## src/rtl/jts16_arb_pkg.sv

```systemverilog
// Shared types and helpers for the jts16 SDRAM bank read arbiter.
package jts16_arb_pkg;

    typedef enum logic [1:0] {
        IDLE = 2'd0,
        REQ  = 2'd1,
        DATA = 2'd2
    } arb_state_e;

    localparam int DEF_SLOTS = 4;

    // Slot index width: $clog2(slots), but never narrower than one bit
    function automatic int idx_width(input int slots);
        return (slots > 1) ? $clog2(slots) : 1;
    endfunction

endpackage

```

## src/rtl/jts16_arb_slot.sv

```systemverilog
// One client slot: a single-entry tag/data cache with hit compare and ok generation.
module jts16_arb_slot
    import jts16_arb_pkg::*;
#(
    parameter int AW = 22,
    parameter int DW = 16
) (
    input  logic          clk,
    input  logic          rstn,
    input  logic          inval,
    input  logic          cs,
    input  logic [AW-1:0] addr,
    input  logic          fill,
    input  logic [AW-1:0] fill_tag,
    input  logic [DW-1:0] fill_data,
    output logic          ok,
    output logic          miss,
    output logic [DW-1:0] data
);

    logic          valid_r;
    logic [AW-1:0] tag_r;
    logic [DW-1:0] data_r;
    logic          hit_s;

    // Cache entry: inval wins over a fill; the arbiter never fills in an inval cycle
    always_ff @(posedge clk or negedge rstn) begin
        if (!rstn) begin
            valid_r <= 1'b0;
            tag_r   <= '0;
            data_r  <= '0;
        end else begin
            if (inval) begin
                valid_r <= 1'b0;
            end else if (fill) begin
                valid_r <= 1'b1;
            end else begin
                valid_r <= valid_r;
            end
            if (fill) begin
                tag_r  <= fill_tag;
                data_r <= fill_data;
            end else begin
                tag_r  <= tag_r;
                data_r <= data_r;
            end
        end
    end

    // Hit/ok/miss are combinational so dropping cs clears ok in the same cycle
    always_comb begin
        hit_s = valid_r && (tag_r == addr);
        ok    = cs & hit_s;
        miss  = cs & ~hit_s;
    end

    assign data = data_r;

endmodule

```

## src/rtl/jts16_bank_arbiter.sv

```systemverilog
// N-slot cached read arbiter for one SDRAM bank.
// Optional macro JTS16_ARB_RR_EN selects round-robin instead of fixed priority.
module jts16_bank_arbiter
    import jts16_arb_pkg::*;
#(
    parameter int SLOTS = DEF_SLOTS,
    parameter int AW    = 22,
    parameter int DW    = 16
) (
    input  logic                clk,
    input  logic                rstn,
    input  logic                inval,
    input  logic [SLOTS-1:0]    slot_cs,
    input  logic [SLOTS*AW-1:0] slot_addr,
    output logic [SLOTS-1:0]    slot_ok,
    output logic [SLOTS*DW-1:0] slot_data,
    output logic [AW-1:0]       ba_addr,
    output logic                ba_rd,
    input  logic                ba_ack,
    input  logic                ba_dok,
    input  logic                ba_rdy,
    input  logic [15:0]         data_read,
    output logic                busy
);

    localparam int IW = idx_width(SLOTS);

    arb_state_e      state_r, state_nx_s;
    logic [SLOTS-1:0] miss_s, fill_s;
    logic            grant_s, drop_r, ba_rd_r, busy_s;
    logic [IW-1:0]   win_s, win_r;
    logic [AW-1:0]   ba_addr_r;
    logic [DW-1:0]   buf_r, merged_s, fill_data_s;

    genvar gi;
    generate
        for (gi = 0; gi < SLOTS; gi++) begin : g_slot
            jts16_arb_slot #(.AW(AW), .DW(DW)) u_slot (
                .clk       (clk),
                .rstn      (rstn),
                .inval     (inval),
                .cs        (slot_cs[gi]),
                .addr      (slot_addr[gi*AW +: AW]),
                .fill      (fill_s[gi]),
                .fill_tag  (ba_addr_r),
                .fill_data (fill_data_s),
                .ok        (slot_ok[gi]),
                .miss      (miss_s[gi]),
                .data      (slot_data[gi*DW +: DW])
            );
        end
    endgenerate

`ifdef JTS16_ARB_RR_EN
    logic [IW-1:0] ptr_r;

    // Round-robin pick: first missing slot at or after the pointer
    always_comb begin
        int idx_v;
        grant_s = 1'b0;
        win_s   = '0;
        idx_v   = 0;
        for (int k = SLOTS - 1; k >= 0; k--) begin
            idx_v = (int'(ptr_r) + k) % SLOTS;
            if (miss_s[idx_v]) begin
                grant_s = 1'b1;
                win_s   = IW'(idx_v);
            end else begin
                grant_s = grant_s;
                win_s   = win_s;
            end
        end
    end

    // Pointer advances past each granted slot
    always_ff @(posedge clk or negedge rstn) begin
        if (!rstn) begin
            ptr_r <= '0;
        end else if (state_r == IDLE && grant_s) begin
            ptr_r <= (win_s == IW'(SLOTS - 1)) ? '0 : win_s + IW'(1);
        end else begin
            ptr_r <= ptr_r;
        end
    end
`else
    // Fixed priority pick: lowest missing index wins
    always_comb begin
        grant_s = 1'b0;
        win_s   = '0;
        for (int i = SLOTS - 1; i >= 0; i--) begin
            if (miss_s[i]) begin
                grant_s = 1'b1;
                win_s   = IW'(i);
            end else begin
                grant_s = grant_s;
                win_s   = win_s;
            end
        end
    end
`endif

    generate
        if (DW == 32) begin : g_w32
            logic wsel_r;

            // Word select: low word first, reset at each issue
            always_ff @(posedge clk or negedge rstn) begin
                if (!rstn) begin
                    wsel_r <= 1'b0;
                end else if (state_r == IDLE) begin
                    wsel_r <= 1'b0;
                end else if (state_r == DATA && ba_dok) begin
                    wsel_r <= ~wsel_r;
                end else begin
                    wsel_r <= wsel_r;
                end
            end

            // Merge the incoming word into the half selected by wsel_r
            always_comb begin
                merged_s = buf_r;
                if (wsel_r) begin
                    merged_s[DW-1:16] = data_read;
                end else begin
                    merged_s[15:0] = data_read;
                end
            end
        end else begin : g_w16
            // Single-word slots take the read word as-is
            always_comb begin
                merged_s = data_read;
            end
        end
    endgenerate

    // State register
    always_ff @(posedge clk or negedge rstn) begin
        if (!rstn) begin
            state_r <= IDLE;
        end else begin
            state_r <= state_nx_s;
        end
    end

    // Next-state logic
    always_comb begin
        state_nx_s = state_r;
        case (state_r)
            IDLE:    state_nx_s = grant_s ? REQ : IDLE;
            REQ:     state_nx_s = ba_ack ? DATA : REQ;
            DATA:    state_nx_s = ba_rdy ? IDLE : DATA;
            default: state_nx_s = IDLE;
        endcase
    end

    // Outputs and fill strobes; a fill seeing inval now or earlier is discarded
    always_comb begin
        busy_s      = (state_r != IDLE);
        fill_data_s = ba_dok ? merged_s : buf_r;
        for (int i = 0; i < SLOTS; i++) begin
            fill_s[i] = (state_r == DATA) && ba_rdy && !inval && !drop_r &&
                        (win_r == IW'(i));
        end
    end

    // Transaction datapath: issue latch, request handshake, data collection
    always_ff @(posedge clk or negedge rstn) begin
        if (!rstn) begin
            ba_rd_r   <= 1'b0;
            ba_addr_r <= '0;
            win_r     <= '0;
            buf_r     <= '0;
            drop_r    <= 1'b0;
        end else begin
            case (state_r)
                IDLE: begin
                    if (grant_s) begin
                        ba_rd_r   <= 1'b1;
                        ba_addr_r <= slot_addr[win_s*AW +: AW];
                        win_r     <= win_s;
                        buf_r     <= '0;
                        drop_r    <= inval;
                    end else begin
                        ba_rd_r <= 1'b0;
                    end
                end
                REQ: begin
                    ba_rd_r <= ba_ack ? 1'b0 : 1'b1;
                    drop_r  <= drop_r | inval;
                end
                DATA: begin
                    if (ba_dok) begin
                        buf_r <= merged_s;
                    end else begin
                        buf_r <= buf_r;
                    end
                    drop_r <= drop_r | inval;
                end
                default: begin
                    ba_rd_r <= 1'b0;
                end
            endcase
        end
    end

    assign ba_rd   = ba_rd_r;
    assign ba_addr = ba_addr_r;
    assign busy    = busy_s;

endmodule

```

## config.mk

```make
export PLATFORM = ihp-sg13g2
export DESIGN_NAME = jts16_bank_arbiter
export DESIGN_NICKNAME = d
export VERILOG_FILES = /design/src/rtl/jts16_arb_pkg.sv /design/src/rtl/jts16_arb_slot.sv /design/src/rtl/jts16_bank_arbiter.sv
export SDC_FILE = /design/constraint.sdc
export NUM_CORES = 1
export LEC_CHECK = 0
export BUFFER_PORTS_ARGS = -buffer_cell sg13g2_buf_2
export CAP_MARGIN = 20
export CORE_ASPECT_RATIO = 1.25
export CORE_MARGIN = 20
export CORE_UTILIZATION = 50
export CTS_CLUSTER_SIZE = 7
export DETAILED_ROUTE_END_ITERATION = 7
export HOLD_SLACK_MARGIN = 0.08
export PLACE_DENSITY = 0.75
export SETUP_SLACK_MARGIN = 0.5
export SLEW_MARGIN = 5
export SYNTH_ARGS = -nofsm -noshare
export SYNTH_HDL_FRONTEND = slang
export SYNTH_HIERARCHICAL = 1
export SYNTH_SLANG_ARGS = --single-unit
```

## constraint.sdc

```tcl
create_clock -name clk -period 4.1 [get_ports clk]
set_clock_uncertainty 0.1 [all_clocks]
set_input_delay 0.615 -clock clk [delete_from_list [all_inputs] [get_ports clk]]
set_output_delay 0.615 -clock clk [all_outputs]
set_load 0.03 [all_outputs]
```

## ihp-sg13g2_excerpts/config.mk

```make
# From ihp-sg13g2/config.mk (excerpt)
# A value set with ?= is a default, which the design's own settings replace.
export DONT_USE_CELLS += \
sg13g2_lgcp_1 \
sg13g2_sighold \
sg13g2_slgcp_1 \
sg13g2_dfrbp_2
export MIN_ROUTING_LAYER    ?= Metal2
export MAX_ROUTING_LAYER    ?= Metal5
```

## ihp-sg13g2_excerpts/tech.lef

```lef
# From ihp-sg13g2/lef/sg13g2_tech.lef (excerpt)
LAYER Metal1
  TYPE ROUTING ;
  DIRECTION HORIZONTAL ;
  PITCH 0.42 ;
  WIDTH 0.16 ;
END Metal1
LAYER Metal2
  TYPE ROUTING ;
  DIRECTION VERTICAL ;
  PITCH 0.48 ;
  WIDTH 0.20 ;
END Metal2
LAYER Metal3
  TYPE ROUTING ;
  DIRECTION HORIZONTAL ;
  PITCH 0.42 ;
  WIDTH 0.20 ;
END Metal3
LAYER Metal4
  TYPE ROUTING ;
  DIRECTION VERTICAL ;
  PITCH 0.48 ;
  WIDTH 0.20 ;
END Metal4
LAYER Metal5
  TYPE ROUTING ;
  DIRECTION HORIZONTAL ;
  PITCH 0.42 ;
  WIDTH 0.20 ;
END Metal5
# From ihp-sg13g2/lef/sg13g2_stdcell.lef (excerpt)
SITE CoreSite
  CLASS CORE ;
  SIZE 0.48 BY 3.78 ;
END CoreSite
```

## ihp-sg13g2_excerpts/setRC.tcl

```tcl
# From ihp-sg13g2/setRC.tcl (excerpt)
# Resistance in kohm and capacitance in pF, per um of wire. Final timing uses extracted values instead.
set_layer_rc -layer Metal2 -resistance 2.53519E-03 -capacitance 1.69121E-04
set_layer_rc -layer Metal3 -resistance 1.54329E-03 -capacitance 1.82832E-04
set_layer_rc -layer Metal4 -resistance 6.31424E-04 -capacitance 1.66454E-04
set_layer_rc -layer Metal5 -resistance 6.84051E-04 -capacitance 8.57431E-05
set_wire_rc -signal -resistance 2.07259E-03 -capacitance 1.73072E-04
set_wire_rc -clock -resistance 2.48603E-03 -capacitance 1.44812E-04
```

## ihp-sg13g2_excerpts/cells.lib

```liberty
/* Parts of the Liberty data used for synthesis and timing (excerpt, values as in the source).
   Cells: for some kinds of gate, the type with the most total area after synthesis of the first
   run. Some cells of the worst setup path after layout of the first run are included. Some of that
   path's arcs have their delay table, with only the index points near the path's slews and loads.
   Of an arc's conditions, only those that set its delay on the path are kept. Everything else is
   left out. */
/* ihp-sg13g2/lib/sg13g2_stdcell_typ_1p20V_25C.lib */
library (sg13g2_stdcell_typ_1p20V_25C) {
  delay_model : table_lookup;
  capacitive_load_unit (1,pf);
  leakage_power_unit : "1pW";
  time_unit : "1ns";
  voltage_unit : "1V";
  nom_temperature : 25;
  nom_voltage : 1.2;
  operating_conditions (sg13g2_stdcell_typ_1p20V_25C) {
    process : 1;
    temperature : 25;
    voltage : 1.2;
  }
  lu_table_template (TIMING_DELAY_7x7ds1) {
    variable_1 : input_net_transition;
    variable_2 : total_output_net_capacitance;
  }
  cell (sg13g2_a21oi_1) {
    area : 9.072;
    pin (Y) {
      direction : "output";
      function : "!((A1*A2)+B1)";
      max_capacitance : 0.3;
      timing () {
        related_pin : "A2";
        timing_sense : negative_unate;
        timing_type : combinational;
        cell_fall (TIMING_DELAY_7x7ds1) {
          index_1 ("0.174, 0.3294, 0.6408");
          index_2 ("0.0234, 0.039, 0.0648");
          values ( \
            "0.207923, 0.275062, 0.381905", \
            "0.261257, 0.336195, 0.449849", \
            "0.344823, 0.436272, 0.566693" \
          );
        }
      }
    }
    pin (A1) {
      direction : "input";
      capacitance : 0.00301392;
    }
    pin (A2) {
      direction : "input";
      capacitance : 0.00304949;
    }
    pin (B1) {
      direction : "input";
      capacitance : 0.00287829;
    }
  }
  cell (sg13g2_a22oi_1) {
    area : 10.8486;
    cell_leakage_power : 138.865;
    pin (Y) {
      direction : "output";
      function : "!((A1*A2)+(B1*B2))";
      max_capacitance : 0.3;
    }
    pin (A1) {
      direction : "input";
      capacitance : 0.00310361;
    }
    pin (A2) {
      direction : "input";
      capacitance : 0.00309569;
    }
    pin (B1) {
      direction : "input";
      capacitance : 0.00303787;
    }
    pin (B2) {
      direction : "input";
      capacitance : 0.00301539;
    }
  }
  cell (sg13g2_buf_2) {
    area : 9.072;
    pin (X) {
      direction : "output";
      function : "A";
      max_capacitance : 0.6;
      timing () {
        related_pin : "A";
        timing_sense : positive_unate;
        timing_type : combinational;
        cell_rise (TIMING_DELAY_7x7ds1) {
          index_1 ("0.0186, 0.0966, 0.174");
          index_2 ("0.001, 0.0468, 0.078");
          values ( \
            "0.0560683, 0.126202, 0.169967", \
            "0.0935084, 0.164723, 0.20844", \
            "0.117733, 0.190429, 0.234213" \
          );
        }
      }
    }
    pin (A) {
      direction : "input";
      capacitance : 0.00261926;
    }
  }
  cell (sg13g2_dfrbpq_1) {
    area : 48.9888;
    cell_leakage_power : 510.516;
    pin (Q) {
      direction : "output";
      function : "IQ";
      max_capacitance : 0.3;
    }
    pin (CLK) {
      direction : "input";
      capacitance : 0.00276968;
    }
    pin (D) {
      direction : "input";
      capacitance : 0.00141962;
    }
    pin (RESET_B) {
      direction : "input";
      capacitance : 0.00508666;
    }
    ff (IQ,IQN) {
      clear : "RESET_B'";
      clocked_on : "CLK";
      next_state : "D";
    }
  }
  cell (sg13g2_mux2_1) {
    area : 18.144;
    cell_leakage_power : 246.339;
    pin (X) {
      direction : "output";
      function : "(!S*A0)+(S*A1)";
      max_capacitance : 0.3;
    }
    pin (A0) {
      direction : "input";
      capacitance : 0.00278055;
    }
    pin (A1) {
      direction : "input";
      capacitance : 0.00288461;
    }
    pin (S) {
      direction : "input";
      capacitance : 0.00505031;
    }
  }
  cell (sg13g2_nand2_1) {
    area : 7.2576;
    pin (Y) {
      direction : "output";
      function : "!(A*B)";
      max_capacitance : 0.3;
      timing () {
        related_pin : "B";
        timing_sense : negative_unate;
        timing_type : combinational;
        cell_fall (TIMING_DELAY_7x7ds1) {
          index_1 ("0.0966, 0.174, 0.3294");
          index_2 ("0.001, 0.0234");
          values ( \
            "0.0596944, 0.16506", \
            "0.0739712, 0.196359", \
            "0.0923331, 0.247586" \
          );
        }
      }
    }
    pin (A) {
      direction : "input";
      capacitance : 0.00288593;
    }
    pin (B) {
      direction : "input";
      capacitance : 0.00297812;
    }
  }
  cell (sg13g2_nor4_2) {
    area : 21.7728;
    pin (Y) {
      direction : "output";
      function : "!(A+B+C+D)";
      max_capacitance : 0.6;
      timing () {
        related_pin : "A";
        timing_sense : negative_unate;
        timing_type : combinational;
        cell_rise (TIMING_DELAY_7x7ds1) {
          index_1 ("0.3294, 0.6408");
          index_2 ("0.001, 0.0468");
          values ( \
            "0.175937, 0.465974", \
            "0.202236, 0.523651" \
          );
        }
      }
    }
    pin (A) {
      direction : "input";
      capacitance : 0.00575888;
    }
    pin (B) {
      direction : "input";
      capacitance : 0.00571716;
    }
    pin (C) {
      direction : "input";
      capacitance : 0.00567206;
    }
    pin (D) {
      direction : "input";
      capacitance : 0.00553397;
    }
  }
  cell (sg13g2_o21ai_1) {
    area : 9.072;
    cell_leakage_power : 126.64;
    pin (Y) {
      direction : "output";
      function : "!((A1+A2)*B1)";
      max_capacitance : 0.3;
      timing () {
        related_pin : "B1";
        timing_sense : negative_unate;
        timing_type : combinational;
        when : "(!A1 * A2)";
        cell_rise (TIMING_DELAY_7x7ds1) {
          index_1 ("0.0186, 0.0966");
          index_2 ("0.001, 0.0234");
          values ( \
            "0.0262113, 0.103863", \
            "0.049992, 0.147256" \
          );
        }
      }
    }
    pin (A1) {
      direction : "input";
      capacitance : 0.00337155;
    }
    pin (A2) {
      direction : "input";
      capacitance : 0.0033406;
    }
    pin (B1) {
      direction : "input";
      capacitance : 0.00320963;
    }
  }
  cell (sg13g2_or4_1) {
    area : 14.5152;
    pin (X) {
      direction : "output";
      function : "(A+B+C+D)";
      max_capacitance : 0.3;
      timing () {
        related_pin : "A";
        timing_sense : positive_unate;
        timing_type : combinational;
        cell_fall (TIMING_DELAY_7x7ds1) {
          index_1 ("0.174, 0.3294");
          index_2 ("0.001, 0.0234, 0.039, 0.0648");
          values ( \
            "0.231399, 0.318971, 0.360401, 0.422785", \
            "0.259576, 0.349301, 0.391453, 0.454151" \
          );
        }
      }
    }
    pin (A) {
      direction : "input";
      capacitance : 0.00258785;
    }
    pin (B) {
      direction : "input";
      capacitance : 0.00249715;
    }
    pin (C) {
      direction : "input";
      capacitance : 0.00246439;
    }
    pin (D) {
      direction : "input";
      capacitance : 0.00238229;
    }
  }
  cell (sg13g2_xnor2_1) {
    area : 14.5152;
    cell_leakage_power : 194.767;
    pin (Y) {
      direction : "output";
      function : "!(A^B)";
      max_capacitance : 0.3;
      timing () {
        related_pin : "B";
        timing_sense : positive_unate;
        timing_type : combinational;
        when : "A";
        cell_rise (TIMING_DELAY_7x7ds1) {
          index_1 ("0.0186, 0.0966");
          index_2 ("0.001, 0.0234, 0.039");
          values ( \
            "0.0680719, 0.134896, 0.177704", \
            "0.100331, 0.168662, 0.211868" \
          );
        }
      }
    }
    pin (A) {
      direction : "input";
      capacitance : 0.00562179;
    }
    pin (B) {
      direction : "input";
      capacitance : 0.00508831;
    }
  }
}
```

### The excerpt's cells in the synthesized netlist of the first run

Instances and area
* dfrbpq_1: number 200, area 9797.8 um^2
* mux2_1: number 165, area 2993.8 um^2
* xnor2_1: number 76, area 1103.2 um^2
* o21ai_1: number 49, area 444.5 um^2
* a22oi_1: number 39, area 423.1 um^2
* nand2_1: number 49, area 355.6 um^2
* a21oi_1: number 27, area 244.9 um^2
* buf_2: number 15, area 136.1 um^2
* nor4_2: number 4, area 87.1 um^2
* or4_1: number 1, area 14.5 um^2
* other types (17): number 193, area 1879.7 um^2
* all cells: number 818, area 17480.3 um^2

### Worst setup path after layout of the first run, arc by arc

Loads are pin plus wire capacitance. Wire resistance can move a delay away from a plain table lookup.

* path type: input to register
* arrival at the input port: 0.6150 ns

Arc by arc
* buf_2: timing arc A->X, edge in and out rise->rise, input wire delay 0.0000 ns, input slew 0.0001 ns, fanout 2, load capacitance 0.0112 pF, arc delay 0.0626 ns
* xnor2_1: timing arc B->Y, edge in and out rise->rise, input wire delay 0.0001 ns, input slew 0.0328 ns, fanout 1, load capacitance 0.0039 pF, arc delay 0.0826 ns
* nand4_1: timing arc D->Y, edge in and out rise->fall, input wire delay 0.0000 ns, input slew 0.0647 ns, fanout 1, load capacitance 0.0287 pF, arc delay 0.3193 ns
* nor4_2: timing arc A->Y, edge in and out fall->rise, input wire delay 0.0013 ns, input slew 0.3352 ns, fanout 2, load capacitance 0.0138 pF, arc delay 0.2573 ns
* a21oi_1: timing arc A2->Y, edge in and out rise->fall, input wire delay 0.0002 ns, input slew 0.1840 ns, fanout 7, load capacitance 0.0340 pF, arc delay 0.2567 ns
* or4_1: timing arc A->X, edge in and out fall->fall, input wire delay 0.0003 ns, input slew 0.2587 ns, fanout 4, load capacitance 0.0243 pF, arc delay 0.3377 ns
* nand2_1: timing arc B->Y, edge in and out fall->rise, input wire delay 0.0004 ns, input slew 0.1078 ns, fanout 6, load capacitance 0.0245 pF, arc delay 0.1415 ns
* buf_1: timing arc A->X, edge in and out rise->rise, input wire delay 0.0002 ns, input slew 0.1183 ns, fanout 6, load capacitance 0.0326 pF, arc delay 0.1806 ns
* buf_1: timing arc A->X, edge in and out rise->rise, input wire delay 0.0005 ns, input slew 0.1389 ns, fanout 7, load capacitance 0.0377 pF, arc delay 0.2007 ns
* buf_1: timing arc A->X, edge in and out rise->rise, input wire delay 0.0004 ns, input slew 0.1592 ns, fanout 8, load capacitance 0.0349 pF, arc delay 0.1985 ns
* nand2_1: timing arc B->Y, edge in and out rise->fall, input wire delay 0.0003 ns, input slew 0.1481 ns, fanout 1, load capacitance 0.0053 pF, arc delay 0.0917 ns
* o21ai_1: timing arc B1->Y, edge in and out fall->rise, input wire delay 0.0000 ns, input slew 0.0616 ns, fanout 1, load capacitance 0.0040 pF, arc delay 0.0511 ns

* arrival time: 2.7990 ns
* data required time: 4.2356 ns
* path slack: 1.4366 ns

==> flow_results.xml, run 1 <==
<?xml version="1.0" encoding="UTF-8"?>
<metrics>
  <group name="setup_path">
    <metric name="worst-endpoint-required" unit="ns">4.24</metric>
    <metric name="worstSetupStartpointType" unit="">primary input</metric>
    <metric name="r2r_setup_slack" unit="ns">1.53</metric>
    <metric name="critical_path_endpoint_category" unit="">register</metric>
    <metric name="critical_path_peak_fanout" unit="">8</metric>
    <metric name="critPathArrivalTime" unit="ns">2.80</metric>
    <metric name="critPathKind" unit="">primary input to register</metric>
  </group>
  <group name="worst_hold_path">
    <metric name="min_path_type" unit="">register to register</metric>
  </group>
  <group name="pwr">
    <metric name="p_total" unit="W">0.00668</metric>
    <metric name="p_int" unit="W">0.00511</metric>
    <metric name="power.density" unit="nW/um^2">315</metric>
    <metric name="p_leak" unit="nW">965</metric>
    <metric name="sequential_power_share" unit="%">55.7</metric>
    <metric name="power.clock.fraction" unit="%">26.2</metric>
    <metric name="power.switching" unit="W">0.00156</metric>
    <metric name="worst_ir_drop_vdd" unit="mV">6.92</metric>
    <metric name="power_switching_share" unit="%">23.4</metric>
    <metric name="power_frac_comb" unit="%">18.1</metric>
  </group>
  <group name="clock_network">
    <metric name="cts-buffers-inserted" unit="">49</metric>
    <metric name="cts_root_buffer" unit="">sg13g2_buf_8</metric>
    <metric name="clk_pin_slew" unit="ns">0.03</metric>
    <metric name="postCtsSetupBuffers" unit="">0</metric>
    <metric name="cts_max_path_buffers" unit="">3</metric>
    <metric name="h-tree-depth" unit="">5</metric>
    <metric name="tritoncts_num_sinks" unit="">200</metric>
    <metric name="hold_buffers" unit="">0</metric>
    <metric name="insertion_delay" unit="ns">0.37</metric>
    <metric name="cts_tree" unit="">built</metric>
    <metric name="cts_repair_resize_count" unit="">0</metric>
  </group>
  <group name="synthesis">
    <metric name="post_synthesis_sequential_area_ratio" unit="%">56.1</metric>
    <metric name="synthDominantCellAreaShare" unit="%">56.1</metric>
    <metric name="synth_seq_cells" unit="">200</metric>
    <metric name="synthTopCellsByArea" unit="">sg13g2_dfrbpq_1 56%, sg13g2_mux2_1 17%, sg13g2_xnor2_1 6.3%</metric>
    <metric name="post_synth_inst_count" unit="">818</metric>
    <metric name="netlist.top_cell.by_area" unit="">sg13g2_dfrbpq_1</metric>
    <metric name="avgSynthCellArea" unit="um^2">21.4</metric>
    <metric name="mappedNetlistNets" unit="">932</metric>
    <metric name="ys.warnings.count" unit="">7</metric>
    <metric name="most_used_standard_cells_in_the_synthesized_netlist" unit="">200 x sg13g2_dfrbpq_1, 165 x sg13g2_mux2_1, 76 x sg13g2_xnor2_1</metric>
    <metric name="synth_cell_type_count" unit="">27</metric>
    <metric name="syn-cell-area" unit="um^2">17500</metric>
    <metric name="post_synth_top_flop" unit="">sg13g2_dfrbpq_1</metric>
    <metric name="yosys.cell_count.top_type" unit="">sg13g2_dfrbpq_1</metric>
  </group>
  <group name="placement">
    <metric name="placedCellCount" unit="">1071</metric>
    <metric name="final_wtd_congestion" unit="">0.561</metric>
    <metric name="portBuffers" unit="">205</metric>
    <metric name="dpl.hpwl" unit="mm">31.5</metric>
  </group>
  <group name="global_route">
    <metric name="antenna_violations_before_repair" unit="">0</metric>
    <metric name="grt_overflow" unit="">0</metric>
    <metric name="first_global_vias" unit="">7721</metric>
    <metric name="grt_pass1_wl" unit="mm">57.6</metric>
    <metric name="maximum_number_of_pins_on_one_net_before_global_route_repair" unit="">17</metric>
    <metric name="gr-usage-all-layers" unit="%">10.1</metric>
  </group>
  <group name="timing">
    <metric name="max_slew_margin" unit="%">79.5</metric>
    <metric name="period_share" unit="%">65.0</metric>
    <metric name="max_fanout_violation_count" unit="">1</metric>
    <metric name="slew_violations" unit="">0</metric>
    <metric name="setup-violations-final" unit="">0</metric>
    <metric name="tightestPinTransition" unit="ns">0.515</metric>
    <metric name="final.min_clock_period" unit="ns">2.66</metric>
    <metric name="hold_violations" unit="">0</metric>
    <metric name="grt_setup_unrepaired" unit="">no</metric>
    <metric name="max_freq" unit="GHz">0.375</metric>
    <metric name="setup-tns-final" unit="ns">0</metric>
  </group>
  <group name="routing">
    <metric name="drt-total-wl" unit="mm">39.2</metric>
    <metric name="detailedRoute.firstPassIterationCount" unit="">4</metric>
    <metric name="drt-metal2-wl" unit="mm">19.9</metric>
    <metric name="drt-vias-per-instance" unit="">6.34</metric>
    <metric name="wl_metal3" unit="mm">18.4</metric>
    <metric name="num_vias" unit="">7155</metric>
    <metric name="routedWlPerCell" unit="um">34.8</metric>
    <metric name="route.metal4.wl" unit="um">971</metric>
    <metric name="route.antenna.remaining_nets" unit="">0</metric>
    <metric name="drt-initial-drc-count" unit="">407</metric>
    <metric name="route.detailed.drc" unit="">0</metric>
  </group>
  <group name="status">
    <metric name="run_status" unit="">complete, but fails checks</metric>
    <metric name="violations" unit="">fanout limit</metric>
  </group>
  <group name="finish">
    <metric name="instances_no_fill" unit="">1128</metric>
    <metric name="diode_insertion_count_for_antenna_repair" unit="">0</metric>
    <metric name="layout_area_overhead" unit="%">21.1</metric>
    <metric name="finish.net_count" unit="">1236</metric>
    <metric name="drive_above_1_share" unit="%">23.4</metric>
    <metric name="finish.utilization" unit="%">62.1</metric>
  </group>
  <group name="die">
    <metric name="initial_utilization" unit="%">51.3</metric>
    <metric name="floorplan.die.height" unit="um">249</metric>
    <metric name="number_of_well_tap_cells_placed" unit="">0</metric>
    <metric name="ioPinCount" unit="">206</metric>
    <metric name="fp.dieW" unit="um">207</metric>
    <metric name="die_area" unit="um^2">51600</metric>
    <metric name="area_of_the_core" unit="um^2">34100</metric>
    <metric name="placement_rows" unit="">54</metric>
  </group>
  <group name="run">
    <metric name="max_cap_violations" unit="">0</metric>
  </group>
</metrics>
==> final cells by class <==
type	count	area [um^2]
multi-input combinational	546	7130
clock buffer	49	1500
timing repair buffer	300	2550
fill	1618	12900
inverter	25	136
clock inverter	8	43.5
sequential	200	9800
==> layer usage <==
metal,up-vias,part of all wire [%],GRT usage (%)
Metal1,3638,-,-
Metal2,3367,51,24.1
Metal3,150,47,16.7
Metal4,0,2.5,0.137
Metal5,-,0,0
==> state kept, by name (all words and copies together) (netlist names) <==
register	flops
win_r	2
g_slot.u_slot/data	64
g_slot.u_slot/valid_r	4
drop_r	1
ba_rd	1
buf_r	16
ba_addr	22
state_r	2
g_slot.u_slot/tag_r	88
==> stage by stage <==
stage          area (um^2)  hold WS, ns  worst slack (ns)
3_5_place_dp         19600        0.195              1.11
4_1_cts              21200        0.202              1.50
2_1_floorplan        17500        0.177              2.08
3_3_place_gp         19600        0.190              1.17
6_report             21200        0.200              1.44
5_1_grt              21200        0.214              1.32
==> worst max-delay path, stage by stage <==
cell,delay (ns)
sg13g2_buf_2,0.06
sg13g2_xnor2_1,0.08
sg13g2_nand4_1,0.32
sg13g2_nor4_2,0.26
sg13g2_a21oi_1,0.26
sg13g2_or4_1,0.34
sg13g2_nand2_1,0.14
sg13g2_buf_1,0.18
sg13g2_buf_1,0.20
sg13g2_buf_1,0.20
sg13g2_nand2_1,0.09
sg13g2_o21ai_1,0.05
==> path summary, 6_finish.rpt <==
path | from | to | depth (start not counted)
max in group asynchronous | rstn | ba_addr[6] | 6
min in group asynchronous | rstn | buf_r[8] | 1
worst max-delay path | slot_addr[74] | ba_addr[13] | 12
worst min-delay path | buf_r[15] | buf_r[15] | 2
worst min register to register | buf_r[15] | buf_r[15] | 2
worst max register to register | g_slot[3].u_slot/tag_r[20] | ba_addr[13] | 11
==> power by group through the flow <==
stage / sequential, W / combinational [W] / clock (W)
2_1_floorplan: 0.00385 / 0.000601 / 0
3_3_place_gp: 0.00373 / 0.00119 / 0
3_5_place_dp: 0.00374 / 0.00122 / 0
4_1_cts: 0.00372 / 0.00122 / 0.00176
5_1_grt: 0.00377 / 0.00131 / 0.00184
6_report: 0.00372 / 0.00121 / 0.00175
==> cells by family (layout without fill, tap and decap cells) <==
kind of cell	count (synthesis)	in the layout	share of synthesized area, %
AND/OR/NAND/NOR	150	150	7.80
flip-flops	200	200	56.1
XOR/XNOR	88	88	7.31
buffers and inverters	72	382	3.15
multiplexers	169	169	17.6
AO/OA/AOI/OAI	139	139	8.12
==> placed cells by master (no fill, tap or decap) <==
cell type and instances:
sg13g2_buf_1 94, sg13g2_nand2b_1 23, sg13g2_nand2_1 49, sg13g2_nor4_1 4, sg13g2_o21ai_1 49, sg13g2_a22oi_1 39, sg13g2_nor4_2 4, sg13g2_mux2_2 4
sg13g2_a21o_1 23, sg13g2_nand4_1 20, sg13g2_nor2b_1 23, sg13g2_buf_16 16, sg13g2_buf_8 33, sg13g2_dfrbpq_1 200, sg13g2_nor2_1 17, sg13g2_mux2_1 165
sg13g2_nor3_1 2, sg13g2_or2_1 1, sg13g2_nor2b_2 1, sg13g2_inv_1 33, sg13g2_buf_2 206, sg13g2_and3_1 5, sg13g2_or4_1 1, sg13g2_a221oi_1 1
sg13g2_xnor2_1 76, sg13g2_xor2_1 12, sg13g2_a21oi_1 27
No activity file was read; power rests on OpenSTA's default activity.
==> run 2: changes to the inputs <==
--- a/config.mk
+++ b/config.mk
@@ -5,6 +5,7 @@
 export SDC_FILE = /design/constraint.sdc
 export NUM_CORES = 1
 export LEC_CHECK = 0
+export ABC_AREA = 1
 export BUFFER_PORTS_ARGS = -buffer_cell sg13g2_buf_2
 export CAP_MARGIN = 20
 export CORE_ASPECT_RATIO = 1.25
@@ -13,7 +14,7 @@
 export CTS_CLUSTER_SIZE = 7
 export DETAILED_ROUTE_END_ITERATION = 7
 export HOLD_SLACK_MARGIN = 0.08
-export PLACE_DENSITY = 0.75
+export PLACE_DENSITY = 0.74
 export SETUP_SLACK_MARGIN = 0.5
 export SLEW_MARGIN = 5
 export SYNTH_ARGS = -nofsm -noshare
==> constraint.sdc (replaced) <==
create_clock -name clk -period 2.65 [get_ports clk]
set_clock_uncertainty 0.1 [all_clocks]
set_input_delay 0.3975 -clock clk [delete_from_list [all_inputs] [get_ports clk]]
set_output_delay 0.3975 -clock clk [all_outputs]
set_load 0.03 [all_outputs]
==> run 2 against run 1 <==
Routed wire length rose by 17%. Critical endpoint is now ba_addr[6]. Largest power group unchanged. Clock-buffer cell count did not move. First-iteration DRC count rose by 17%. The flow still finishes with violations (fanout limit). Utilization fell by 1.0 points. Critical path type is now register to register. Final cell count rose by 38%. Largest cell class unchanged.
==> flow_results.xml, run 2 <==
<?xml version="1.0" encoding="UTF-8"?>
<metrics>
  <group name="timing">
    <metric name="grt_setup_unrepaired" unit="">yes</metric>
    <metric name="max_fanout_violation_count" unit="">1</metric>
    <metric name="tightestPinTransition" unit="ns">0.386</metric>
    <metric name="setup-tns-final" unit="ns">0</metric>
    <metric name="setup-violations-final" unit="">0</metric>
    <metric name="final.min_clock_period" unit="ns">1.98</metric>
    <metric name="hold_violations" unit="">0</metric>
    <metric name="period_share" unit="%">74.8</metric>
    <metric name="slew_violations" unit="">0</metric>
    <metric name="max_freq" unit="GHz">0.504</metric>
    <metric name="max_slew_margin" unit="%">84.6</metric>
  </group>
  <group name="synthesis">
    <metric name="most_used_standard_cells_in_the_synthesized_netlist" unit="">224 x sg13g2_nand2_1, 200 x sg13g2_dfrbpq_1, 122 x sg13g2_nor2_1</metric>
    <metric name="post_synth_top_flop" unit="">sg13g2_dfrbpq_1</metric>
    <metric name="synthDominantCellAreaShare" unit="%">49.9</metric>
    <metric name="synth_seq_cells" unit="">200</metric>
    <metric name="netlist.top_cell.by_area" unit="">sg13g2_dfrbpq_1</metric>
    <metric name="synth_cell_type_count" unit="">27</metric>
    <metric name="synthTopCellsByArea" unit="">sg13g2_dfrbpq_1 50%, sg13g2_mux2_1 11%, sg13g2_nand2_1 8.3%</metric>
    <metric name="ys.warnings.count" unit="">7</metric>
    <metric name="avgSynthCellArea" unit="um^2">16.0</metric>
    <metric name="mappedNetlistNets" unit="">1343</metric>
    <metric name="syn-cell-area" unit="um^2">19600</metric>
    <metric name="post_synthesis_sequential_area_ratio" unit="%">49.9</metric>
    <metric name="post_synth_inst_count" unit="">1229</metric>
    <metric name="yosys.cell_count.top_type" unit="">sg13g2_nand2_1</metric>
  </group>
  <group name="finish">
    <metric name="most_common_cell_after_layout_fill_and_taps_aside" unit="">sg13g2_nand2_1</metric>
    <metric name="finish.net_count" unit="">1659</metric>
    <metric name="final-seq-area" unit="um^2">9800</metric>
    <metric name="finalInstanceArea" unit="um^2">23200</metric>
    <metric name="diode_insertion_count_for_antenna_repair" unit="">0</metric>
    <metric name="drive_above_1_share" unit="%">28.2</metric>
    <metric name="area_taken_by_multi_input_logic_gates" unit="um^2">8030</metric>
    <metric name="fillCellCount" unit="">2012</metric>
    <metric name="final_cell_mix" unit="">224 x sg13g2_nand2_1, 217 x sg13g2_buf_2, 200 x sg13g2_dfrbpq_1</metric>
    <metric name="layout_area_overhead" unit="%">18.3</metric>
    <metric name="regMostFlops" unit="">g_slot.u_slot/tag_r</metric>
    <metric name="largest_register_ffs" unit="">88</metric>
  </group>
  <group name="setup_path">
    <metric name="worstSetupStartpointType" unit="">register</metric>
    <metric name="critical_path_peak_fanout" unit="">8</metric>
    <metric name="critical_path_endpoint_category" unit="">register</metric>
    <metric name="rr_startpoint" unit="">g_slot[2].u_slot/tag_r[21]</metric>
    <metric name="crit_path_start" unit="">g_slot[2].u_slot/tag_r[21]</metric>
    <metric name="critPathKind" unit="">register to register</metric>
    <metric name="critPathArrivalTime" unit="ns">2.14</metric>
    <metric name="worst-endpoint-required" unit="ns">2.80</metric>
  </group>
  <group name="die">
    <metric name="area_of_the_core" unit="um^2">38100</metric>
    <metric name="floorplan.die.height" unit="um">262</metric>
    <metric name="initial_utilization" unit="%">51.6</metric>
    <metric name="placement_rows" unit="">57</metric>
    <metric name="die_area" unit="um^2">56800</metric>
    <metric name="ioPinCount" unit="">206</metric>
    <metric name="fp.dieW" unit="um">217</metric>
    <metric name="number_of_well_tap_cells_placed" unit="">0</metric>
  </group>
  <group name="clock_network">
    <metric name="tritoncts_num_sinks" unit="">200</metric>
    <metric name="postCtsSetupBuffers" unit="">0</metric>
    <metric name="cts-buffers-inserted" unit="">49</metric>
    <metric name="h-tree-depth" unit="">5</metric>
    <metric name="cts_max_path_buffers" unit="">3</metric>
    <metric name="insertion_delay" unit="ns">0.37</metric>
    <metric name="clk_pin_slew" unit="ns">0.03</metric>
    <metric name="cts_root_buffer" unit="">sg13g2_buf_8</metric>
    <metric name="cts_tree" unit="">built</metric>
  </group>
  <group name="status">
    <metric name="violations" unit="">fanout limit</metric>
    <metric name="run_status" unit="">complete, but fails checks</metric>
  </group>
  <group name="pwr">
    <metric name="worst_ir_drop_vdd" unit="mV">5.08</metric>
    <metric name="power.density" unit="nW/um^2">443</metric>
    <metric name="p_leak" unit="nW">1070</metric>
  </group>
  <group name="worst_hold_path">
    <metric name="worstHoldStart" unit="">ba_ack</metric>
    <metric name="min_path_type" unit="">primary input to register</metric>
  </group>
  <group name="routing">
    <metric name="detailedRoute.firstPassIterationCount" unit="">6</metric>
    <metric name="route.detailed.drc" unit="">0</metric>
    <metric name="routedWlPerCell" unit="um">29.5</metric>
    <metric name="drt-initial-drc-count" unit="">475</metric>
    <metric name="route.metal4.wl" unit="mm">2.55</metric>
    <metric name="num_vias" unit="">9019</metric>
    <metric name="drt-vias-per-instance" unit="">5.81</metric>
    <metric name="drt-total-wl" unit="mm">45.7</metric>
    <metric name="wl_metal3" unit="mm">20.0</metric>
    <metric name="route.antenna.remaining_nets" unit="">0</metric>
    <metric name="drt-metal2-wl" unit="mm">23.1</metric>
  </group>
  <group name="global_route">
    <metric name="gr-usage-all-layers" unit="%">10.6</metric>
    <metric name="maximum_number_of_pins_on_one_net_before_global_route_repair" unit="">17</metric>
    <metric name="antenna_violations_before_repair" unit="">0</metric>
    <metric name="grt_overflow" unit="">0</metric>
    <metric name="first_global_vias" unit="">9164</metric>
    <metric name="grt_pass1_wl" unit="mm">67.7</metric>
  </group>
  <group name="placement">
    <metric name="dpl_cell_area" unit="um^2">21700</metric>
    <metric name="final_wtd_congestion" unit="">0.585</metric>
    <metric name="dpl.hpwl" unit="mm">37.2</metric>
    <metric name="portBuffers" unit="">205</metric>
  </group>
  <group name="run">
    <metric name="max_cap_violations" unit="">0</metric>
  </group>
</metrics>
## run 2: timing repair
item / 4_1_cts / 5_1_grt
gates resized for setup: 0 / 1
hold buffers: 1 / 0
endpoints found under the hold margin: 1 / 0
setup endpoints to repair: 0 / 7
## run 2: cells by family (layout without fill, tap and decap cells)
kind of cell	count (synthesis)	count (layout)	synth area share, %
DFF	200	200	49.9
buffers and inverters	237	559	9.24
AOI/OAI and AO/OA	94	94	4.40
and+or+nand+nor	554	554	23.7
xor gates and xnor gates	28	28	2.07
muxes	116	116	10.7
## run 2: area by class of cell
class                   instances  share of cell area, %
inverters                     188                   5.06
multi-input cells             792                   34.6
flip-flops and latches        200                   42.2
clock inverters                 8                  0.187
clock buffers                  49                   6.47
repair buffers                314                   11.5
## run 2: final timing paths
check	cells after the start	to	slack, ns
worst max-delay path	17	ba_addr[6]	0.67
worst min register to register	2	g_slot[3].u_slot/tag_r[16]	0.19
max in group asynchronous	4	g_slot[0].u_slot/data[15]	1.52
worst min-delay path	2	state_r[0]	0.11
min in group asynchronous	1	g_slot[0].u_slot/data[14]	0.21
worst max register to register	17	ba_addr[6]	0.67
## run 2: report_power, final
group / switching (W) / total, W / internal [W]
Combinational: 0.00119 / 0.00196 / 0.000767
Sequential: 0.000492 / 0.00559 / 0.00510
Clock: 0.000932 / 0.00273 / 0.00180
Total: 0.00262 / 0.0103 / 0.00767
## run 2: per-layer routing
layer	global-route usage, %	up-vias	share of wire (%)
Metal3	16.3	285	44
Metal5	0	-	0.013
Metal4	0.426	2	5.6
Metal2	26.8	4105	51
Metal1	-	4627	-
## run 2: worst max-delay path, stage by stage, from the launching register on
cell and delay [ns]:
sg13g2_dfrbpq_1 0.19, sg13g2_xnor2_1 0.11, sg13g2_nand2_1 0.08, sg13g2_nor2_2 0.08, sg13g2_nand2_1 0.10, sg13g2_nor2_2 0.08, sg13g2_a21oi_1 0.16, sg13g2_inv_4 0.04
sg13g2_nand2_2 0.04, sg13g2_nand2_2 0.07, sg13g2_buf_1 0.17, sg13g2_buf_1 0.15, sg13g2_buf_1 0.17, sg13g2_nand3_1 0.10, sg13g2_nand3_1 0.07, sg13g2_nand2_1 0.06
sg13g2_nand2_1 0.04, sg13g2_nand2_1 0.04
## run 2: metrics by stage
step                      utilization (%)  hold WS, ns  total power, W  std cells  setup slack [ns]
after floorplan                         -        0.166         0.00672       1229             0.958
after global placement               56.9        0.183         0.00754       1493             0.381
after detailed placement             56.9        0.186         0.00758       1493             0.371
after CTS                            61.0       0.0897          0.0103       1551             0.583
after global routing                 61.0       0.0893          0.0107       1551             0.476
final                                61.0        0.109          0.0103       1551             0.667
==> run 3: changes to the inputs <==
--- a/config.mk
+++ b/config.mk
@@ -14,7 +14,7 @@
 export CTS_CLUSTER_SIZE = 7
 export DETAILED_ROUTE_END_ITERATION = 7
 export HOLD_SLACK_MARGIN = 0.08
-export PLACE_DENSITY = 0.74
+export PLACE_DENSITY = 0.77
 export SETUP_SLACK_MARGIN = 0.5
 export SLEW_MARGIN = 5
 export SYNTH_ARGS = -nofsm -noshare
==> constraint.sdc (replaced) <==
create_clock -name clk -period 1.6 [get_ports clk]
set_clock_uncertainty 0.1 [all_clocks]
set_input_delay 0.24 -clock clk [delete_from_list [all_inputs] [get_ports clk]]
set_output_delay 0.24 -clock clk [all_outputs]
set_load 0.03 [all_outputs]
==> run 3 against run 2 <==
Routed wire length is 23% higher. Clock power up 69%. The run ends with fanout limit, setup timing unresolved. Combinational power rose to 2.6 times the previous value. Flip-flop and latch count is the same. Die area unchanged. Sequential power increased by 64%. Clock-buffer cell count is 1 higher. Sequential share of layout area decreased by 7.2 points.
==> flow_results.xml, run 3 (synthesis results as in run 2) <==
<?xml version="1.0" encoding="UTF-8"?>
<metrics>
  <group name="status">
    <metric name="run_status" unit="">complete, but fails checks</metric>
    <metric name="violations" unit="">fanout limit, setup timing</metric>
  </group>
  <group name="global_route">
    <metric name="first_global_vias" unit="">10300</metric>
    <metric name="grt_pass1_wl" unit="mm">79.8</metric>
    <metric name="globalRoutemetal3Util" unit="%">16.9</metric>
    <metric name="metal4_usage" unit="%">1.47</metric>
    <metric name="grt_overflow" unit="">0</metric>
    <metric name="gr-usage-all-layers" unit="%">12.5</metric>
    <metric name="top_usage_layer" unit="">Metal2</metric>
    <metric name="maximum_number_of_pins_on_one_net_before_global_route_repair" unit="">17</metric>
    <metric name="gr-usage-metal2" unit="%">34.0</metric>
    <metric name="antenna_violations_before_repair" unit="">0</metric>
  </group>
  <group name="timing">
    <metric name="period_share" unit="%">116</metric>
    <metric name="setup-violations-final" unit="">47</metric>
    <metric name="final.min_clock_period" unit="ns">1.86</metric>
    <metric name="max_freq" unit="GHz">0.537</metric>
    <metric name="grt_setup_unrepaired" unit="">yes</metric>
    <metric name="tightestPinTransition" unit="ns">0.309</metric>
    <metric name="max_slew_margin" unit="%">87.7</metric>
    <metric name="hold_violations" unit="">0</metric>
    <metric name="slew_violations" unit="">0</metric>
    <metric name="max_fanout_violation_count" unit="">1</metric>
    <metric name="postLayoutSetupSlackWorst" unit="ns">-0.261</metric>
  </group>
  <group name="routing">
    <metric name="drt-total-wl" unit="mm">56.4</metric>
    <metric name="route.detailed.drc" unit="">0</metric>
    <metric name="drt-metal2-wl" unit="mm">28.9</metric>
    <metric name="drt-vias-per-instance" unit="">5.95</metric>
    <metric name="route.antenna.remaining_nets" unit="">0</metric>
    <metric name="wl_metal3" unit="mm">21.6</metric>
    <metric name="drt-initial-drc-count" unit="">779</metric>
    <metric name="route.metal4.wl" unit="mm">5.94</metric>
    <metric name="routedWlPerCell" unit="um">31.5</metric>
    <metric name="detailedRoute.firstPassIterationCount" unit="">5</metric>
    <metric name="num_vias" unit="">10600</metric>
  </group>
  <group name="clock_network">
    <metric name="tritoncts_num_sinks" unit="">200</metric>
    <metric name="h-tree-depth" unit="">5</metric>
    <metric name="cts_max_path_buffers" unit="">3</metric>
    <metric name="cts_root_buffer" unit="">sg13g2_buf_8</metric>
    <metric name="insertion_delay" unit="ns">0.38</metric>
    <metric name="cts-buffers-inserted" unit="">49</metric>
    <metric name="clk_pin_slew" unit="ns">0.03</metric>
    <metric name="cts_tree" unit="">built</metric>
  </group>
  <group name="finish">
    <metric name="layout_area_overhead" unit="%">44.2</metric>
    <metric name="instances_no_fill" unit="">1790</metric>
    <metric name="largest_register_ffs" unit="">88</metric>
    <metric name="diode_insertion_count_for_antenna_repair" unit="">0</metric>
    <metric name="finish.net_count" unit="">1897</metric>
    <metric name="final_cell_mix" unit="">214 x sg13g2_buf_1, 207 x sg13g2_buf_2, 159 x sg13g2_nand2_1</metric>
    <metric name="finalInstanceArea" unit="um^2">28300</metric>
    <metric name="drive_above_1_share" unit="%">40.4</metric>
    <metric name="regMostFlops" unit="">g_slot.u_slot/tag_r</metric>
    <metric name="most_common_cell_after_layout_fill_and_taps_aside" unit="">sg13g2_buf_1</metric>
  </group>
  <group name="setup_path">
    <metric name="r2r_setup_slack" unit="ns">-0.26</metric>
    <metric name="crit_path_start" unit="">g_slot[0].u_slot/tag_r[7]</metric>
    <metric name="cp-endpoint" unit="">ba_addr[20]</metric>
    <metric name="timing.critical_path.slowest_cell_delay" unit="ns">0.19</metric>
    <metric name="rr_startpoint" unit="">g_slot[0].u_slot/tag_r[7]</metric>
    <metric name="critical_path.cell_chain" unit="">inv_2 -&gt; nor2_1 -&gt; nor2_1 -&gt; nand2_1 -&gt; nor2_1 -&gt; nor2b_2 -&gt; buf_2 -&gt; a21oi_2 -&gt; nor2_2 -&gt; buf_1 -&gt; nor2b_2 -&gt; buf_2 -&gt; inv_4 -&gt; buf_8 -&gt; nand3_1 -&gt; nand2_1 -&gt; nand2_2 -&gt; nand2_2</metric>
    <metric name="worst-endpoint-required" unit="ns">1.76</metric>
    <metric name="worstSetupStartpointType" unit="">register</metric>
    <metric name="critical_path_endpoint_category" unit="">register</metric>
    <metric name="reg2reg_depth" unit="">18</metric>
    <metric name="critPathSlowestCell" unit="">sg13g2_dfrbpq_2</metric>
    <metric name="cp_dominant_cell_by_count" unit="">sg13g2_nor2_1</metric>
    <metric name="r2r-end" unit="">ba_addr[20]</metric>
    <metric name="critPathKind" unit="">register to register</metric>
    <metric name="critPathArrivalTime" unit="ns">2.02</metric>
    <metric name="critical_path_peak_fanout" unit="">8</metric>
  </group>
  <group name="run">
    <metric name="max_cap_violations" unit="">0</metric>
  </group>
  <group name="die">
    <metric name="area_of_the_core" unit="um^2">38100</metric>
    <metric name="initial_utilization" unit="%">51.6</metric>
    <metric name="floorplan.die.height" unit="um">262</metric>
    <metric name="number_of_well_tap_cells_placed" unit="">0</metric>
    <metric name="placement_rows" unit="">57</metric>
    <metric name="ioPinCount" unit="">206</metric>
    <metric name="die_area" unit="um^2">56800</metric>
    <metric name="fp.dieW" unit="um">217</metric>
  </group>
  <group name="pwr">
    <metric name="power.density" unit="nW/um^2">667</metric>
    <metric name="p_leak" unit="nW">925</metric>
    <metric name="worst_ir_drop_vdd" unit="mV">7.52</metric>
  </group>
  <group name="placement">
    <metric name="placedCellCount" unit="">1616</metric>
    <metric name="dpl_cell_area" unit="um^2">23500</metric>
    <metric name="final_wtd_congestion" unit="">0.575</metric>
    <metric name="portBuffers" unit="">205</metric>
    <metric name="dpl.hpwl" unit="mm">38.8</metric>
  </group>
  <group name="worst_hold_path">
    <metric name="min_path_type" unit="">primary input to async pin</metric>
  </group>
</metrics>
==> run 3: stage by stage <==
step	total power, W	util [%]	TNS (ns)	hold WS (ns)	worst slack (ns)
final	0.0189	74.4	-8.60	0.0964	-0.261
after global routing	0.0195	74.4	-11.15	0.0799	-0.316
after CTS	0.0185	72.5	-1.05	0.0828	-0.0974
after detailed placement	0.0130	61.7	-8.50	0.187	-0.270
after global placement	0.0129	61.7	-6.72	0.183	-0.238
after floorplan	0.0113	-	0	0.175	0.110
==> run 3: metal layers <==
metal   share of wire, %  vias up
Metal5             0.020        -
Metal1                 -     5119
Metal2                51     4946
Metal3                38      579
Metal4                11        2
==> run 3: timing repair <==
item                                    in CTS  in global routing
endpoints found under the hold margin        7                  0
endpoints found under the setup margin     226                213
hold buffers                                 3                  0
pin swaps                                   80                 80
setup buffers                               89                 24
gates resized for setup                    218                 84
==> run 3: area by class of cell <==
type / instances / area, um^2
timing repair buffer: 552 / 7150
clock inverter: 8 / 43.5
clock buffer: 50 / 1510
sequential: 200 / 9890
multi-input combinational: 792 / 8440
inverter: 188 / 1280
fill: 1460 / 9740
==> run 3: report_power, final <==
part	total [W]	switching, W	internal, W
Combinational	0.00510	0.00282	0.00229
Clock	0.00462	0.00163	0.00299
Sequential	0.00917	0.000632	0.00854
Total	0.0189	0.00508	0.0138
==> run 3: worst min-delay path by stage <==
stage,from,endpoint,slack (ns),cells past startpoint
finish,rstn,g_slot[1].u_slot/data[10],0.1,2
global placement,g_slot[2].u_slot/tag_r[15],g_slot[2].u_slot/tag_r[15],0.18,2
CTS,rstn,g_slot[1].u_slot/data[10],0.08,2
global route,rstn,g_slot[1].u_slot/data[10],0.08,2
detailed placement,g_slot[3].u_slot/tag_r[14],g_slot[3].u_slot/tag_r[14],0.19,2
floorplan,g_slot[0].u_slot/tag_r[14],g_slot[0].u_slot/tag_r[14],0.18,2
==> run 3: worst max-delay path, delay by kind of cell, from the launching register on <==
| family | cells | cell delay, ns |
|---|---|---|
| compound gates | 1 | 0.07 |
| buf+inv | 6 | 0.49 |
| flops | 1 | 0.19 |
| simple gates | 11 | 0.89 |
